File: config.mk
export PLATFORM = ihp-sg13g2
export DESIGN_NAME = cp0_exc_ctrl_flat
export DESIGN_NICKNAME = d
export VERILOG_FILES = /design/src/rtl/cp0_exc_ctrl_pkg.sv /design/src/rtl/cp0_exc_ctrl_if.sv /design/src/rtl/cp0_exc_ctrl_int_arb.sv /design/src/rtl/cp0_exc_ctrl.sv /design/src/flat_wrapper.sv
export SDC_FILE = /design/constraint.sdc
export NUM_CORES = 1
export LEC_CHECK = 0
export ABC_AREA = 1
export BUFFER_PORTS_ARGS = -buffer_cell sg13g2_buf_2
export CAP_MARGIN = 30
export CORE_MARGIN = 35
export CORE_UTILIZATION = 44
export DETAILED_ROUTE_END_ITERATION = 8
export PLACE_DENSITY_LB_ADDON = 0.1
export SLEW_MARGIN = 30
export SYNTH_ARGS = -nofsm -noshare
export SYNTH_HDL_FRONTEND = slang
export SYNTH_HIERARCHICAL = 1
export SYNTH_SLANG_ARGS = --single-unit
File: constraint.sdc
create_clock -name clk -period 1.59 [get_ports clk]
set_input_delay 0.2385 -clock clk [delete_from_list [all_inputs] [get_ports clk]]
set_output_delay 0.2385 -clock clk [all_outputs]
set_load 0.02 [all_outputs]
File: src/rtl/cp0_exc_ctrl_pkg.sv
// CP0 exception controller shared definitions:
// register numbers, ExcCodes, bit-field positions.
package cp0_exc_ctrl_pkg;

    localparam logic [4:0] CP0_SR    = 5'd12;
    localparam logic [4:0] CP0_CAUSE = 5'd13;
    localparam logic [4:0] CP0_EPC   = 5'd14;
    localparam logic [4:0] CP0_PRID  = 5'd15;

    localparam logic [4:0] EXC_INT  = 5'd0;
    localparam logic [4:0] EXC_ADEL = 5'd4;
    localparam logic [4:0] EXC_ADES = 5'd5;
    localparam logic [4:0] EXC_RI   = 5'd10;
    localparam logic [4:0] EXC_OV   = 5'd12;

    localparam logic [31:0] HANDLER_PC_DEF = 32'h0000_4180;
    localparam logic [31:0] PRID_DEF       = 32'h4D49_5053;

    localparam int SR_IE     = 0;
    localparam int SR_EXL    = 1;
    localparam int SR_IM_LO  = 10;
    localparam int SR_IM_HI  = 15;

    localparam int CAUSE_EXC_LO = 2;
    localparam int CAUSE_EXC_HI = 6;
    localparam int CAUSE_IP_LO  = 10;
    localparam int CAUSE_IP_HI  = 15;
    localparam int CAUSE_BD     = 31;

endpackage

File: src/rtl/cp0_exc_ctrl_if.sv
// M-stage <-> CP0 bundle: exception/interrupt inputs,
// mtc0/eret requests, read data and redirect outputs.
interface cp0_exc_ctrl_if;

    logic [31:0] m_pc;
    logic        m_bd;
    logic        m_exc_valid;
    logic [4:0]  m_exc_code;
    logic [5:0]  hw_int;
    logic        m_mtc0;
    logic        m_eret;
    logic [4:0]  m_cp0_addr;
    logic [31:0] m_wdata;

    logic [31:0] rdata;
    logic        exc_req;
    logic        eret_req;
    logic [31:0] epc_out;
    logic [31:0] exc_pc;

    modport master (
        output m_pc, m_bd, m_exc_valid, m_exc_code, hw_int,
        output m_mtc0, m_eret, m_cp0_addr, m_wdata,
        input  rdata, exc_req, eret_req, epc_out, exc_pc
    );

    modport slave (
        input  m_pc, m_bd, m_exc_valid, m_exc_code, hw_int,
        input  m_mtc0, m_eret, m_cp0_addr, m_wdata,
        output rdata, exc_req, eret_req, epc_out, exc_pc
    );

endinterface

File: src/rtl/cp0_exc_ctrl_int_arb.sv
// Interrupt vs exception arbitration; interrupt wins
// and reports ExcCode 0.
module cp0_int_arb
    import cp0_exc_ctrl_pkg::*;
(
    input  logic [5:0] hw_int_i,
    input  logic [5:0] im_i,
    input  logic       ie_i,
    input  logic       exl_i,
    input  logic       exc_valid_i,
    input  logic [4:0] exc_code_i,
    output logic       take_o,
    output logic [4:0] code_o
);

    logic int_req;
    logic exc_only;

    // Masked, enabled interrupt beats a pending M-stage exception
    always_comb begin
        int_req  = (|(hw_int_i & im_i)) & ie_i & ~exl_i;
        exc_only = exc_valid_i & ~exl_i;
        take_o   = int_req | exc_only;
        code_o   = int_req ? EXC_INT : exc_code_i;
    end

endmodule

File: src/rtl/cp0_exc_ctrl.sv
// CP0 SR/Cause/EPC state, exception entry, eret return
// and mtc0 writes for the M stage.
module cp0_exc_ctrl
    import cp0_exc_ctrl_pkg::*;
#(
    parameter logic [31:0] HANDLER_PC = HANDLER_PC_DEF,
    parameter logic [31:0] PRID_VAL   = PRID_DEF
) (
    input  logic           clk,
    input  logic           reset,
    cp0_exc_ctrl_if.slave  bus
);

    logic [5:0]  im_q, im_d;
    logic        exl_q, exl_d;
    logic        ie_q, ie_d;
    logic        bd_q, bd_d;
    logic [5:0]  ip_q, ip_d;
    logic [4:0]  code_q, code_d;
    logic [29:0] epc_q, epc_d;

    logic        take;
    logic [4:0]  arb_code;
    logic [31:0] sr_w;
    logic [31:0] cause_w;
    logic [31:0] epc_w;
    logic        unused_ok;

    cp0_int_arb u_arb (
        .hw_int_i    (bus.hw_int),
        .im_i        (im_q),
        .ie_i        (ie_q),
        .exl_i       (exl_q),
        .exc_valid_i (bus.m_exc_valid),
        .exc_code_i  (bus.m_exc_code),
        .take_o      (take),
        .code_o      (arb_code)
    );

    assign unused_ok = ^bus.m_pc[1:0];

    assign sr_w    = {16'b0, im_q, 8'b0, exl_q, ie_q};
    assign cause_w = {bd_q, 15'b0, ip_q, 3'b0, code_q, 2'b0};
    assign epc_w   = {epc_q, 2'b0};

    // Redirect requests; both held low while reset is asserted
    always_comb begin
        bus.exc_req  = take & ~reset;
        bus.eret_req = bus.m_eret & ~take & ~reset;
        bus.epc_out  = epc_w;
        bus.exc_pc   = HANDLER_PC;
    end

    // Combinational CP0 read of the pre-edge registers
    always_comb begin
        bus.rdata = 32'b0;
        case (bus.m_cp0_addr)
            CP0_SR:    bus.rdata = sr_w;
            CP0_CAUSE: bus.rdata = cause_w;
            CP0_EPC:   bus.rdata = epc_w;
            CP0_PRID:  bus.rdata = PRID_VAL;
            default:   bus.rdata = 32'b0;
        endcase
    end

    // Next state: exception entry drops any eret/mtc0
    always_comb begin
        im_d   = im_q;
        exl_d  = exl_q;
        ie_d   = ie_q;
        bd_d   = bd_q;
        code_d = code_q;
        epc_d  = epc_q;
        ip_d   = bus.hw_int;
        if (bus.exc_req) begin
            exl_d  = 1'b1;
            bd_d   = bus.m_bd;
            code_d = arb_code;
            epc_d  = bus.m_pc[31:2] - {29'd0, bus.m_bd};
        end else begin
            if (bus.eret_req) begin
                exl_d = 1'b0;
            end
            if (bus.m_mtc0) begin
                case (bus.m_cp0_addr)
                    CP0_SR: begin
                        im_d  = bus.m_wdata[SR_IM_HI:SR_IM_LO];
                        exl_d = bus.m_wdata[SR_EXL];
                        ie_d  = bus.m_wdata[SR_IE];
                    end
                    CP0_EPC: epc_d = bus.m_wdata[31:2];
                    default: ;
                endcase
            end
        end
    end

    // State registers with synchronous reset
    always_ff @(posedge clk) begin
        if (reset) begin
            im_q   <= '0;
            exl_q  <= 1'b0;
            ie_q   <= 1'b0;
            bd_q   <= 1'b0;
            ip_q   <= '0;
            code_q <= '0;
            epc_q  <= '0;
        end else begin
            im_q   <= im_d;
            exl_q  <= exl_d;
            ie_q   <= ie_d;
            bd_q   <= bd_d;
            ip_q   <= ip_d;
            code_q <= code_d;
            epc_q  <= epc_d;
        end
    end

endmodule

File: src/flat_wrapper.sv
// flat-port wrapper written by rule: the top's interface ports become plain ports
module cp0_exc_ctrl_flat import cp0_exc_ctrl_pkg::*;
#(
    parameter logic [31:0] HANDLER_PC = HANDLER_PC_DEF,
    parameter logic [31:0] PRID_VAL   = PRID_DEF
)
  (clk, reset, bus_m_pc, bus_m_bd, bus_m_exc_valid, bus_m_exc_code, bus_hw_int, bus_m_mtc0, bus_m_eret, bus_m_cp0_addr, bus_m_wdata, bus_rdata, bus_exc_req, bus_eret_req, bus_epc_out, bus_exc_pc);
  cp0_exc_ctrl_if bus_i ();
  input  logic clk;
  input  logic reset;
  input wire logic [$bits(bus_i.m_pc)-1:0] bus_m_pc;
  input wire logic [$bits(bus_i.m_bd)-1:0] bus_m_bd;
  input wire logic [$bits(bus_i.m_exc_valid)-1:0] bus_m_exc_valid;
  input wire logic [$bits(bus_i.m_exc_code)-1:0] bus_m_exc_code;
  input wire logic [$bits(bus_i.hw_int)-1:0] bus_hw_int;
  input wire logic [$bits(bus_i.m_mtc0)-1:0] bus_m_mtc0;
  input wire logic [$bits(bus_i.m_eret)-1:0] bus_m_eret;
  input wire logic [$bits(bus_i.m_cp0_addr)-1:0] bus_m_cp0_addr;
  input wire logic [$bits(bus_i.m_wdata)-1:0] bus_m_wdata;
  output wire logic [$bits(bus_i.rdata)-1:0] bus_rdata;
  output wire logic [$bits(bus_i.exc_req)-1:0] bus_exc_req;
  output wire logic [$bits(bus_i.eret_req)-1:0] bus_eret_req;
  output wire logic [$bits(bus_i.epc_out)-1:0] bus_epc_out;
  output wire logic [$bits(bus_i.exc_pc)-1:0] bus_exc_pc;
  assign bus_i.m_pc = bus_m_pc;
  assign bus_i.m_bd = bus_m_bd;
  assign bus_i.m_exc_valid = bus_m_exc_valid;
  assign bus_i.m_exc_code = bus_m_exc_code;
  assign bus_i.hw_int = bus_hw_int;
  assign bus_i.m_mtc0 = bus_m_mtc0;
  assign bus_i.m_eret = bus_m_eret;
  assign bus_i.m_cp0_addr = bus_m_cp0_addr;
  assign bus_i.m_wdata = bus_m_wdata;
  assign bus_rdata = bus_i.rdata;
  assign bus_exc_req = bus_i.exc_req;
  assign bus_eret_req = bus_i.eret_req;
  assign bus_epc_out = bus_i.epc_out;
  assign bus_exc_pc = bus_i.exc_pc;
  cp0_exc_ctrl #(.HANDLER_PC(HANDLER_PC), .PRID_VAL(PRID_VAL)) u_core (.clk(clk), .reset(reset), .bus(bus_i));
endmodule
==> flow_summary.toml <==
[place]
io_buffer_count = 147
place_hpwl_mm = 17.44
place.gp.congestion = 0.5934
preCtsSetupSlack_ns = -0.2505

[cells_and_area]
multiInputGateArea_um2 = 2756
fin_nets = 823
syn_to_final_growth_pct = 39.28
antenna_cells = 0
drive_gt1_share_pct = 25.51
regArea_um2 = 2449
fillers = 761

[worst_setup_path]
end_kind = "flop"
crit_type = "input port to flop"
r2r-start = "u_core/im_q[0]"
start_kind = "input port"
worstPathMaxFanout = 4
ff2ff_setup_slack_ns = 0.18
worst_ep_arrival_time_ns = 1.74
r2r_end = "u_core/epc_q[7]"
reg2reg_depth = 14
critPathCapture = "u_core/epc_q[28]"
startpoint = "bus_m_pc[2]"
cp.required_ns = 1.71

[logic_synthesis]
synthDistinctLibCells = 29
synth.largest_area_cell = "dfrbpq_1"
synth.top_cell.area_share_pct = 40.93
avgSynthCellArea_um2 = 12.58
synth-seq-cells = 50
netlist_area_um2 = 5986
synth_area_leaders = "dfrbpq_1 41%, o21ai_1 9.4%, nand2_1 7.5%"
synthCells = 476
synth_warnings = 5
yosysSeqAreaShare_pct = 40.93

[timing]
fin_tns_setup_ns = -0.02933
fin_crit_sh_pct = 101.8
tightest_slew_ns = 0.2047
max_freq_mhz = 618.0
hold_viol = 0
drv_fanout = 0
period_minus_slack_ns = 1.618
setup_violations = 2
rsz0062_at_grt = "yes"
slew_violations = 0
relSlewSlack_pct = 91.84
skew_ns = 0.004081
setup_ws_ns = -0.02819

[clock_tree]
cts.sinks = 50
cts_tree = "built"
hold_buffers = 0
clk_latency_ns = 0.24
cts_max_level = 3
root_buffer = "buf_4"
cts_made_buffers = 9
cts_buffer_depth = 2
clkTransAtPathRegs_ns = 0.05

[route]
drt_iter0_drc = 223
first_pass_iters = 4
wl_mm = 19.89
routedWlPerCell_um = 26.84
ant_nets = 0
via_per_inst = 4.999
drc_errors = 0
num_vias = 3704

[pwr]
power.share.sequential_pct = 65.1
finalPower_mw = 2.787
p_switching_uw = 599.6
internal-power_mw = 2.187
swShare_pct = 21.51
p_comb_share_pct = 16.2
ir_drop_uv = 7349
p_leak_nw = 337.1
p_per_area_nw_per_um2 = 334.3
pwr-share-clk_pct = 18.7

[floorplan]
start_util_pct = 45.44
taps = 0
rows = 30
die_w_um = 186.6
die_area_um2 = 34830
fp.dieH_um = 186.6
core_area_um2 = 13170
io-pin-count = 184

[worst_hold_path]
hold_path.startpoint = "bus_hw_int[3]"
hold_path.class = "input port to flop"
min_path_cells = 2

[global_routing]
overflow = 0
grt_max_degree = 9
grt_pass1_vias = 3798
antenna_found_initial = 0
grt_pass1_wl_mm = 27.98
grtUsageTotal_pct = 7.524

[status]
violations = "setup timing"
status = "finished, violations left"

[job]
drv_cap = 0
## critical path, cell delays in order
cell,delay (ns)
buf_16,0.06
nor3_2,0.10
nand4_1,0.11
buf_4,0.11
nor3_2,0.08
nand4_1,0.15
nor3_2,0.14
nand4_1,0.15
buf_2,0.12
nor3_2,0.14
nand2_2,0.10
buf_1,0.08
a21o_1,0.12
a21oi_2,0.05
## per-layer routing
layer   GRT usage (%)  vias up  wire length [um]
Metal1              -     1996                 -
Metal4              0        0               345
Metal2          17.42     1629             10140
Metal5              0        -                 0
Metal3          13.10       79              9399
## synth_stat cells, drive strengths merged
cell and n:
a21oi 43, a22oi 17, nand2b 4, a21o 5
buf 53, nor3 8, nor2b 24, tielo 1
o21ai 62, dfrbpq 50, a221oi 1, nand4 5
nor2 32, tiehi 1, nand3b 1, and2 4
nand2 72, and3 1, xnor2 4, nand3 20
inv 68
## placed cells by master, fill, tap and decap left out
cell,n
nor3_1,4
buf_16,1
nand4_1,5
buf_8,3
nor2_1,29
inv_4,1
a21o_1,5
buf_2,149
nand2_1,61
and2_1,4
nand3_1,20
inv_1,73
buf_1,65
nor3_2,4
a22oi_1,17
xnor2_1,4
and3_1,1
dfrbpq_1,50
nand2b_1,3
a221oi_1,1
nand2_2,11
nor2_2,3
tiehi,53
a21oi_1,41
o21ai_1,62
nor2b_2,2
buf_4,12
a21oi_2,2
nor2b_1,22
tielo,31
nand2b_2,1
nand3b_1,1
## what timing repair did
item	in CTS	in global routing
resized for setup	2	11
pin swaps	0	5
setup endpoints to repair	1	14
setup buffers	1	3
gates cloned	0	0
## power by group through the flow
stage	clock network (mW)	registers [mW]	logic, mW
final	0.521	1.82	0.451
after global routing	0.581	1.82	0.500
after CTS	0.538	1.82	0.432
after detailed placement	0	1.84	0.429
after global placement	0	1.84	0.422
after floorplan	0	1.86	0.225
## area by class of cell
type,instances,area share (%)
tie cells,84,7.312
clock inverters,6,0.3917
clock buffers,9,1.567
inverters,68,4.505
flip-flops and latches,50,29.38
repair buffers,221,23.79
multi-input cells,303,33.06
## sequential cells by signal, summed over array words and instances, names as in the netlist
name           cells
u_core/bd_q        1
u_core/code_q      5
u_core/epc_q      30
u_core/exl_q       1
u_core/ie_q        1
u_core/im_q        6
u_core/ip_q        6
## cells by family after synthesis
| logic type | Yosys count | share of synthesized area, % |
|---|---|---|
| AO/OA/AOI/OAI | 128 | 20.48 |
| XOR/XNOR | 4 | 0.9701 |
| buffers and inverters | 121 | 12.98 |
| flip-flops | 50 | 40.93 |
| other | 2 | 0.2425 |
| AND/OR/NAND/NOR | 171 | 24.40 |
## per-stage QoR
step	instances	hold slack, ns	area (um^2)	utilization (%)
2_1_floorplan	558	0.2767	6581	-
3_3_place_gp	722	0.2888	8049	61.10
3_5_place_dp	722	0.2965	8049	61.10
4_1_cts	738	0.1415	8223	62.42
5_1_grt	741	0.1264	8337	63.29
6_report	741	0.1536	8337	63.29
## how the worst min path moves through the flow
stage                       endpoint  slack [ns]
finish                u_core/ip_q[3]        0.15
global route          u_core/ip_q[3]        0.13
CTS                   u_core/ip_q[3]        0.14
detailed placement  u_core/code_q[2]        0.30
global placement    u_core/code_q[2]        0.29
floorplan           u_core/code_q[2]        0.28
Note: power is estimated with default switching activity, not from simulation.
